## src/rtl/imem_loader_if.sv

```systemverilog
// Host/serial side and instruction-memory write side of the loader, bundled as one port.
// master = host/serial driver, slave = imem_loader.
interface imem_loader_if #(
    parameter int ADDR_DATA_WIDTH = 32
);
    logic                       start;
    logic [9:0]                 word_count;
    logic                       byte_valid;
    logic [7:0]                 byte_data;
    logic                       byte_ready;
    logic                       imem_wr_en;
    logic [ADDR_DATA_WIDTH-1:0] imem_wr_addr;
    logic [ADDR_DATA_WIDTH-1:0] imem_wr_data;
    logic                       core_reset;
    logic                       busy;
    logic                       done;
    logic                       error;

    modport master (
        output start, word_count, byte_valid, byte_data,
        input  byte_ready, imem_wr_en, imem_wr_addr, imem_wr_data,
               core_reset, busy, done, error
    );

    modport slave (
        input  start, word_count, byte_valid, byte_data,
        output byte_ready, imem_wr_en, imem_wr_addr, imem_wr_data,
               core_reset, busy, done, error
    );
endinterface

```

## src/rtl/imem_loader.sv

```systemverilog
// Serial-byte to instruction-memory loader: four little-endian bytes per word, one WRITE cycle per word.
// Stalls indefinitely on byte_valid low; byte_ready is high for the whole of RECV and nowhere else.
module imem_loader #(
    parameter int ADDR_DATA_WIDTH = 32,
    parameter int IMEM_DEPTH      = 512
) (
    input  logic          clk1,
    input  logic          reset1,
    imem_loader_if.slave  bus
);
    localparam int         AW      = (IMEM_DEPTH > 1) ? $clog2(IMEM_DEPTH) : 1;
    localparam logic [10:0] DEPTH_W = 11'(IMEM_DEPTH);

    typedef enum logic [2:0] {IDLE, RECV, WRITE, DONE, ERR} state_t;

    state_t                     state_q, state_d;
    logic [9:0]                 count_q, count_d;
    logic [AW-1:0]              addr_q, addr_d;
    logic [1:0]                 idx_q, idx_d;
    logic [23:0]                asm_q, asm_d;
    logic [ADDR_DATA_WIDTH-1:0] wr_addr_q, wr_addr_d;
    logic [ADDR_DATA_WIDTH-1:0] wr_data_q, wr_data_d;
    logic                       error_q, error_d;

    logic count_ok;
    logic last_word;

    assign count_ok  = (bus.word_count != 10'd0) && ({1'b0, bus.word_count} <= DEPTH_W);
    assign last_word = (32'(addr_q) == (32'(count_q) - 32'd1));

    always_ff @(posedge clk1 or posedge reset1) begin
        if (reset1) begin
            state_q   <= IDLE;
            count_q   <= '0;
            addr_q    <= '0;
            idx_q     <= '0;
            asm_q     <= '0;
            wr_addr_q <= '0;
            wr_data_q <= '0;
            error_q   <= 1'b0;
        end else begin
            state_q   <= state_d;
            count_q   <= count_d;
            addr_q    <= addr_d;
            idx_q     <= idx_d;
            asm_q     <= asm_d;
            wr_addr_q <= wr_addr_d;
            wr_data_q <= wr_data_d;
            error_q   <= error_d;
        end
    end

    always_comb begin
        state_d   = state_q;
        count_d   = count_q;
        addr_d    = addr_q;
        idx_d     = idx_q;
        asm_d     = asm_q;
        wr_addr_d = wr_addr_q;
        wr_data_d = wr_data_q;
        error_d   = error_q;

        unique case (state_q)
            IDLE: begin
                if (bus.start) begin
                    if (count_ok) begin
                        count_d = bus.word_count;
                        addr_d  = '0;
                        idx_d   = '0;
                        error_d = 1'b0;
                        state_d = RECV;
                    end else begin
                        error_d = 1'b1;
                        state_d = ERR;
                    end
                end
            end
            RECV: begin
                if (bus.byte_valid) begin
                    idx_d = idx_q + 2'd1;
                    case (idx_q)
                        2'd0: asm_d[7:0]   = bus.byte_data;
                        2'd1: asm_d[15:8]  = bus.byte_data;
                        2'd2: asm_d[23:16] = bus.byte_data;
                        default: begin
                            // Write port is loaded here so it is valid throughout WRITE and holds afterwards.
                            wr_addr_d = ADDR_DATA_WIDTH'(addr_q);
                            wr_data_d = ADDR_DATA_WIDTH'({bus.byte_data, asm_q});
                            state_d   = WRITE;
                        end
                    endcase
                end
            end
            WRITE: begin
                if (last_word) begin
                    state_d = DONE;
                end else begin
                    addr_d  = addr_q + AW'(1);
                    idx_d   = '0;
                    state_d = RECV;
                end
            end
            DONE:    state_d = IDLE;
            ERR:     state_d = IDLE;
            default: state_d = IDLE;
        endcase
    end

    assign bus.byte_ready   = (state_q == RECV);
    assign bus.imem_wr_en   = (state_q == WRITE);
    assign bus.imem_wr_addr = wr_addr_q;
    assign bus.imem_wr_data = wr_data_q;
    assign bus.busy         = (state_q == RECV) || (state_q == WRITE) || (state_q == DONE);
    assign bus.done         = (state_q == DONE);
    assign bus.error        = error_q;
    assign bus.core_reset   = reset1 | bus.busy;
endmodule

```

## src/flat_wrapper.sv

```systemverilog
// flat-port wrapper written by rule: the top's interface ports become plain ports
module imem_loader_flat 
#(
    parameter int ADDR_DATA_WIDTH = 32,
    parameter int IMEM_DEPTH      = 512
)
  (clk1, reset1, bus_start, bus_word_count, bus_byte_valid, bus_byte_data, bus_byte_ready, bus_imem_wr_en, bus_imem_wr_addr, bus_imem_wr_data, bus_core_reset, bus_busy, bus_done, bus_error);
  imem_loader_if #(.ADDR_DATA_WIDTH(ADDR_DATA_WIDTH)) bus_i ();
  input  logic clk1;
  input  logic reset1;
  input wire logic [$bits(bus_i.start)-1:0] bus_start;
  input wire logic [$bits(bus_i.word_count)-1:0] bus_word_count;
  input wire logic [$bits(bus_i.byte_valid)-1:0] bus_byte_valid;
  input wire logic [$bits(bus_i.byte_data)-1:0] bus_byte_data;
  output wire logic [$bits(bus_i.byte_ready)-1:0] bus_byte_ready;
  output wire logic [$bits(bus_i.imem_wr_en)-1:0] bus_imem_wr_en;
  output wire logic [$bits(bus_i.imem_wr_addr)-1:0] bus_imem_wr_addr;
  output wire logic [$bits(bus_i.imem_wr_data)-1:0] bus_imem_wr_data;
  output wire logic [$bits(bus_i.core_reset)-1:0] bus_core_reset;
  output wire logic [$bits(bus_i.busy)-1:0] bus_busy;
  output wire logic [$bits(bus_i.done)-1:0] bus_done;
  output wire logic [$bits(bus_i.error)-1:0] bus_error;
  assign bus_i.start = bus_start;
  assign bus_i.word_count = bus_word_count;
  assign bus_i.byte_valid = bus_byte_valid;
  assign bus_i.byte_data = bus_byte_data;
  assign bus_byte_ready = bus_i.byte_ready;
  assign bus_imem_wr_en = bus_i.imem_wr_en;
  assign bus_imem_wr_addr = bus_i.imem_wr_addr;
  assign bus_imem_wr_data = bus_i.imem_wr_data;
  assign bus_core_reset = bus_i.core_reset;
  assign bus_busy = bus_i.busy;
  assign bus_done = bus_i.done;
  assign bus_error = bus_i.error;
  imem_loader #(.ADDR_DATA_WIDTH(ADDR_DATA_WIDTH), .IMEM_DEPTH(IMEM_DEPTH)) u_core (.clk1(clk1), .reset1(reset1), .bus(bus_i));
endmodule
```

## config.mk

```make
export PLATFORM = asap7
export DESIGN_NAME = imem_loader_flat
export DESIGN_NICKNAME = d
export VERILOG_FILES = /design/src/rtl/imem_loader_if.sv /design/src/rtl/imem_loader.sv /design/src/flat_wrapper.sv
export SDC_FILE = /design/constraint.sdc
export NUM_CORES = 1
export LEC_CHECK = 0
export ABC_AREA = 1
export BUFFER_PORTS_ARGS = -buffer_cell BUFx2_ASAP7_75t_R
export CORE_AREA = 1.5 1.5 15.2 15.4
export CORNER = TC
export CTS_CLUSTER_DIAMETER = 8
export CTS_CLUSTER_SIZE = 14
export DETAILED_ROUTE_END_ITERATION = 10
export DIE_AREA = 0 0 16.7 16.9
export HOLD_SLACK_MARGIN = 2.0
export PLACE_DENSITY = 0.63
export SYNTH_ARGS = -nofsm -noshare
export SYNTH_HDL_FRONTEND = slang
export SYNTH_SLANG_ARGS = --single-unit
```

## constraint.sdc

```tcl
# times in ps, capacitances in fF
create_clock -name clk1 -period 452 [get_ports clk1]
set_input_delay 45.2 -clock clk1 [delete_from_list [all_inputs] [get_ports clk1]]
set_output_delay 45.2 -clock clk1 [all_outputs]
set_load 1 [all_outputs]
```

==> metrics.md, run 1 <==
| Metric | Value |
|---|---|
| Initial DRC Count | `88` |
| Sequential element share of the synthesized area | `46.15%` |
| Drt pass-1 iters | `3` |
| Starting Density | `39.29%` |
| RSZ-0062 raised after global routing | `false` |
| Final worst-path cycle share | `84.17%` |
| CORE AREA | `188.1 um2` |
| CTS HTree Levels | `3` |
| Worst-path cell chain | `NAND2x2, NOR2x2, NAND3x2, NAND2x2, AOI21x1, INVx2, NAND2x2, NOR2x2, AOI21x1, NAND2x1, NAND2x1` |
| R2R depth | `11` |
| Routability Congestion | `0.5406` |
| Port Buffers | `68` |
| CTS sink count | `90` |
| Post-route setup TNS | `0 ps` |
| Status | `completed` |
| Total Routing Usage GR | `5.823%` |
| Resize count post-CTS | `0` |
| First-pass GRT wire length | `2155 um` |
| Final Net Count | `738` |
| #FFs+latches synth | `90` |
| Ys flop type | `DFFASRHQNx1` |
| Final setup fails | `0` |
| Post-DRT Antenna Nets | `0` |
| VDD IR max | `2.783 mV` |
| Via density | `5.765` |
| Clk buf depth | `2` |
| Net Sw Frac | `41.67%` |
| Horiz. Die Dim | `16.70 um` |
| Rows | `51` |
| Slowest cell on crit path | `DFFASRHQNx1` |
| Max-Cap Viols | `0` |
| Multi-input gate area | `32.85 um2` |
| Post-synthesis cell area | `73.92 um2` |
| P_sw | `0.3994 mW` |
| M3 WL post-DR | `638 um` |
| Reg-to-Reg Start | `u_core.count_q[1]` |
| Setup crit end | `u_core.addr_q[1]` |
| Int Pwr | `0.5590 mW` |
| Clk slew on worst S/H paths | `30 ps` |
| GRT Residual Overflow | `0` |
| CP Depth | `11` |
| Pre-CTS WS | `75.02 ps` |
| Final Hold Fails | `0` |
| M4 WL | `98 um` |
| Total number of vias | `4739` |
| Diode count | `0` |
| Final slew viol count | `0` |
| Reg power frac | `39.6%` |
| CP Launch Type | `register` |
| CTS tree | `done` |
| Register area | `34.12 um2` |
| Fmax | `2629 MHz` |
| Clock power frac | `13.8%` |
| Static Leakage | `59.60 nW` |
| Post-DP HPWL | `1004 um` |
| Hold crit path type | `in2reg` |
| Arr. time, crit path | `428 ps` |
| CP Capture Type | `register` |
| Distinct cells, synth | `27` |
| Largest net degree at the start of global routing | `70` |
| Clk_skew | `4.879 ps` |
| Ys async rst share | `100.0%` |
| Crit path required time | `500 ps` |
| Commonest non-fill, non-tap cells in the layout | `NAND2x1 (90), DFFASRHQNx1 (90), TIEHIx1 (90)` |
| Clock Tree Root | `BUFx4` |
| Crit path top cell by count | `NAND2x2` |
| Critical path type | `reg2reg` |
| Filler cell count | `966` |
| Crit. Startpoint | `u_core.count_q[1]` |
| WL final | `1308 um` |
| Reg-to-reg endpoint | `u_core.addr_q[1]` |
| Worst path top cell family by delay | `simple AND/OR/NAND/NOR gates` |
| Vias in the first global route | `4445` |
| Share of layout cells above drive strength 1 | `24.31%` |
| WP buf/inv | `1` |
| M2 wire length | `532 um` |
| Layout area overhead | `17.83%` |
| CTS buffer count | `9` |
| Syn. warnings | `1` |
| Pwr Density | `11000 mW/mm2` |
| I/O pins | `92` |
| Slew @ Worst Pin | `220.0 ps` |
| Setup ws final | `71.56 ps` |
| Critical path peak fanout | `9` |
| Slew HR | `31.25%` |
| WL per Instance | `1.591 um` |
| Syn Area/Cell | `0.1346 um2` |
| Post-Synthesis Cells | `549` |
| Min cycle time layout | `380.4 ps` |
| Logic gate share of total power | `46.6%` |
| Drt drc | `0` |
| Die area | `282.2 um2` |
| Die height | `16.90 um` |
| Latest clock arrival within the worst-skew pair | `66 ps` |
| R2r setup slk | `72 ps` |
| Slowest stage delay, CP | `89 ps` |
repair_timing:
| item | 4_1_cts | 5_1_grt |
|---|---|---|
| setup buffers | 0 | 0 |
| hold endpoints to repair | 22 | 11 |
| hold buffers | 14 | 3 |
stage by stage:
| stage | power (mW) | cell area [um2] | cells | hold WS [ps] | utilization (%) |
|---|---|---|---|---|---|
| 2_1_floorplan | 0.7642 | 78.78 | 660 | 53.10 | - |
| 3_3_place_gp | 0.8257 | 83.91 | 790 | 69.78 | 44.60 |
| 3_5_place_dp | 0.8328 | 83.91 | 790 | 69.70 | 44.60 |
| 4_1_cts | 0.9662 | 86.88 | 819 | 2.156 | 46.18 |
| 5_1_grt | 1.002 | 87.10 | 822 | 8.855 | 46.30 |
| 6_report | 0.9585 | 87.10 | 822 | 12.51 | 46.30 |
area by class of cell:
cell class | count | share of cell area (%)
clock buffer | 9 | 1.055
tie | 113 | 5.675
timing repair buffer | 88 | 7.482
clock inverter | 6 | 1.188
inverter | 84 | 4.302
multi-input combinational | 330 | 37.71
tap | 102 | 3.415
sequential | 90 | 39.17
registers in the layout (all words and copies together) (netlist names):
register and cells:
u_core.bus.imem_wr_data 32, u_core.asm_q 24, u_core.count_q 10, u_core.addr_q 9
u_core.bus.imem_wr_addr 9, u_core.state_q 3, u_core.idx_q 2, u_core.bus.error 1
worst min-delay path: cells and delay by family:
kind,cells,cell delay (ps)
AO/OA/AOI/OAI,2,36
buffers and inverters,1,16
layer usage:
| metal | up-vias | global-route usage (%) | share of wire (%) |
|---|---|---|---|
| M1 | 1881 | - | - |
| M4 | 63 | 1.692 | 7.5 |
| M2 | 2552 | 13.37 | 41 |
| M6 | 0 | 0 | 0 |
| M5 | 0 | 1.696 | 2.9 |
| M3 | 243 | 11.63 | 49 |
| M7 | - | 0 | 0 |
synth_stat cells (all sizes together) (5+ instances only):
| cell | n | area share (%) |
|---|---|---|
| OAI21 | 9 | 1.4 |
| NOR2 | 71 | 8.6 |
| XOR2 | 10 | 2.2 |
| DFFASRHQN | 90 | 46 |
| AO21 | 51 | 6.0 |
| OR3 | 5 | 0.59 |
| AND3 | 10 | 1.2 |
| NOR3 | 8 | 1.9 |
| OA21 | 35 | 4.8 |
| AND2 | 10 | 1.2 |
| INV | 84 | 5.0 |
| NAND3 | 5 | 1.4 |
| BUF | 43 | 4.3 |
| AOI21 | 16 | 2.5 |
| NAND2 | 97 | 12 |
cells by family (layout without fill, tap and decap cells):
group / after synthesis / in the layout / synth area share [%]
buf+inv: 127 / 187 / 9.290
simple gates: 207 / 207 / 27.04
compound gates: 112 / 112 / 15.01
xor+xnor: 11 / 11 / 2.387
flops: 90 / 90 / 46.15
other cells: 2 / 113 / 0.1183
power by group through the flow:
stage	logic, mW	registers (mW)	clock network (mW)
5_1_grt	0.473	0.386	0.143
4_1_cts	0.450	0.380	0.136
2_1_floorplan	0.392	0.373	0
3_3_place_gp	0.440	0.385	0
3_5_place_dp	0.446	0.387	0
6_report	0.446	0.379	0.133
worst min path at each step:
stage / from / to / slack, ps / depth (start not counted)
after detailed placement: u_core.bus.imem_wr_data[4] / u_core.bus.imem_wr_data[4] / 70 / 2
final: bus_start / u_core.state_q[1] / 13 / 3
after floorplan: bus_word_count[4] / u_core.count_q[4] / 53 / 1
after global placement: u_core.bus.imem_wr_addr[0] / u_core.bus.imem_wr_addr[0] / 70 / 2
after CTS: bus_byte_data[6] / u_core.asm_q[14] / 2 / 2
after global routing: bus_word_count[6] / u_core.count_q[6] / 9 / 3
(Power assumes the default switching activity.)
==> run 2, diff against run 1 <==
PLACE_DENSITY = 0.65   (was 0.63)
clock period = 350 ps   (was 452 ps; I/O delays follow)
==> run 2 against run 1 <==
Net effect: core utilization up 1.0 points; worst setup slack worse by 56 ps; sequential power up 27%; power up 33%; sequential share of layout area down 0.84 points; die area unchanged; clock power up 30%; critical endpoint is now u_core.addr_q[3].
==> metrics.md, run 2 (synthesis results as in run 1) <==
| Metric | Value |
|---|---|
| Clk slew on worst S/H paths | `29 ps` |
| Hold slack | `5.980 ps` |
| Net Sw Frac | `41.18%` |
| Starting Density | `39.29%` |
| Die height | `16.90 um` |
| Largest register FFs | `32` |
| Rows | `51` |
| Max-Cap Viols | `0` |
| GR Util M2 | `13.43%` |
| Initial DRC Count | `93` |
| Critical path peak fanout | `9` |
| CP Launch Type | `register` |
| Vias in the first global route | `4657` |
| Layout area overhead | `20.41%` |
| Port Buffers | `68` |
| Share of layout cells above drive strength 1 | `26.65%` |
| Fmax | `2992 MHz` |
| Slew @ Worst Pin | `144.1 ps` |
| Total Routing Usage GR | `5.960%` |
| Final worst-path cycle share | `95.50%` |
| First-pass GRT wire length | `2226 um` |
| Hold crit path type | `in2reg` |
| CTS tree | `done` |
| Hold Crit Start | `bus_word_count[8]` |
| R2r setup slk | `16 ps` |
| M4 GRT Util | `2.256%` |
| Commonest non-fill, non-tap cells in the layout | `BUFx2 (95), NAND2x1 (90), DFFASRHQNx1 (90), TIEHIx1 (90), INVx1 (81)` |
| Horiz. Die Dim | `16.70 um` |
| Final Net Count | `761` |
| Post-DRT Antenna Nets | `0` |
| WL final | `1352 um` |
| Slowest cell on crit path | `DFFASRHQNx1` |
| I/O pins | `92` |
| Static Leakage | `62.60 nW` |
| P_sw | `0.5240 mW` |
| Worst-path cell chain | `NAND2x2, NOR3x2, XOR2x2, XOR2x2, NAND2x2, NOR2x2, AOI21x1, BUFx6f, NAND2x1, NAND2x1` |
| VDD IR max | `3.086 mV` |
| Routability Congestion | `0.5455` |
| Reg power frac | `37.7%` |
| Slowest stage delay, CP | `73 ps` |
| Reg-to-reg endpoint | `u_core.addr_q[3]` |
| Placed Cells incl. Taps | `801` |
| Min cycle time layout | `334.3 ps` |
| RSZ-0062 raised after global routing | `false` |
| Clk_skew | `4.666 ps` |
| Final slew viol count | `0` |
| M3 global-route usage | `11.98%` |
| Diode count | `0` |
| CTS sink count | `90` |
| Status | `completed` |
| Via density | `5.820` |
| Logic gate share of total power | `48.7%` |
| CTS buffer count | `9` |
| CTS HTree Levels | `3` |
| Final Hold Fails | `0` |
| Drt pass-1 iters | `3` |
| Latest clock arrival within the worst-skew pair | `66 ps` |
| Post-DP HPWL | `1042 um` |
| Layer carrying the most global-route usage | `M2` |
| CORE AREA | `188.1 um2` |
| Total number of vias | `4918` |
| Int Pwr | `0.7484 mW` |
| Filler cell count | `987` |
| Resize count post-CTS | `0` |
| Pwr Density | `14300 mW/mm2` |
| R2R depth | `10` |
| Arr. time, crit path | `383 ps` |
| Hold Crit Depth | `3` |
| Drt drc | `0` |
| Crit path required time | `398 ps` |
| Largest net degree at the start of global routing | `83` |
| Final setup fails | `0` |
| WL per Instance | `1.600 um` |
| Reg-to-Reg Start | `u_core.count_q[2]` |
| Die area | `282.2 um2` |
| Critical path type | `reg2reg` |
| Worst Hold Endpoint | `u_core.count_q[8]` |
| Clk buf depth | `2` |
| Slew HR | `54.96%` |
| CP Capture Type | `register` |
| Clock power frac | `13.6%` |
| Most common cell after layout, fill and taps aside | `BUFx2` |
| Final non-filler cell total | `845` |
| Clock Tree Root | `BUFx4` |
| GRT Residual Overflow | `0` |
-- run 2: worst max-delay path by stage --
stage | cells past startpoint | from | end
after floorplan | 9 | u_core.count_q[1] | u_core.addr_q[0]
after global placement | 9 | u_core.count_q[2] | u_core.addr_q[2]
after detailed placement | 11 | u_core.count_q[0] | u_core.addr_q[7]
after CTS | 12 | u_core.count_q[0] | u_core.addr_q[3]
after global routing | 12 | u_core.count_q[0] | u_core.addr_q[4]
final | 10 | u_core.count_q[2] | u_core.addr_q[3]
-- run 2: routing by layer --
layer / wire length, um / share of wire (%)
M2: 540 / 40
M7: 0 / 0
M5: 35 / 2.6
M6: 0 / 0
M4: 101 / 7.5
M3: 675 / 50
-- run 2: repair_timing --
item                                    in CTS  in global routing
endpoints found under the hold margin       84                  4
setup buffers                                2                  0
hold buffers                                23                  4
endpoints found under the setup margin       9                  0
-- run 2: cell type report --
class / instances / area (um2) / share of cell area [%]
Timing Repair Buffer: 111 / 8.617 / 9.681
Tap cell: 102 / 2.974 / 3.342
Tie cell: 113 / 4.943 / 5.553
Sequential cell: 90 / 34.12 / 38.33
Clock buffer: 9 / 0.9185 / 1.032
Multi-Input combinational cell: 330 / 32.85 / 36.90
Clock inverter: 6 / 0.8456 / 0.9500
Inverter: 84 / 3.747 / 4.210
-- run 2: metrics by stage --
| stage | utilization, % | worst slack, ps | setup TNS (ps) | power (mW) | cell area [um2] |
|---|---|---|---|---|---|
| finish | 47.31 | 15.74 | 0 | 1.272 | 89.01 |
| global route | 47.31 | 1.258 | 0 | 1.329 | 89.01 |
| CTS | 47.16 | 15.76 | 0 | 1.280 | 88.72 |
| detailed placement | 45.18 | -3.462 | -24.31 | 1.096 | 84.99 |
| global placement | 45.18 | 2.308 | 0 | 1.086 | 84.99 |
| floorplan | - | -3.575 | -32.18 | 0.9870 | 78.78 |
-- run 2: power by group through the flow --
stage | registers [mW] | logic (mW) | clock network [mW]
after floorplan | 0.481 | 0.506 | 0
after global placement | 0.488 | 0.598 | 0
after detailed placement | 0.490 | 0.606 | 0
after CTS | 0.481 | 0.623 | 0.175
after global routing | 0.488 | 0.656 | 0.185
final | 0.480 | 0.619 | 0.173
-- run 2: critical path: cells and delay by family, from the launching register on --
kind                      cells  cell delay (ps)
AOI/OAI and AO/OA             1               15
xor gates and xnor gates      2               74
DFF                           1               73
buffers and inverters         1               25
and+or+nand+nor               6              124
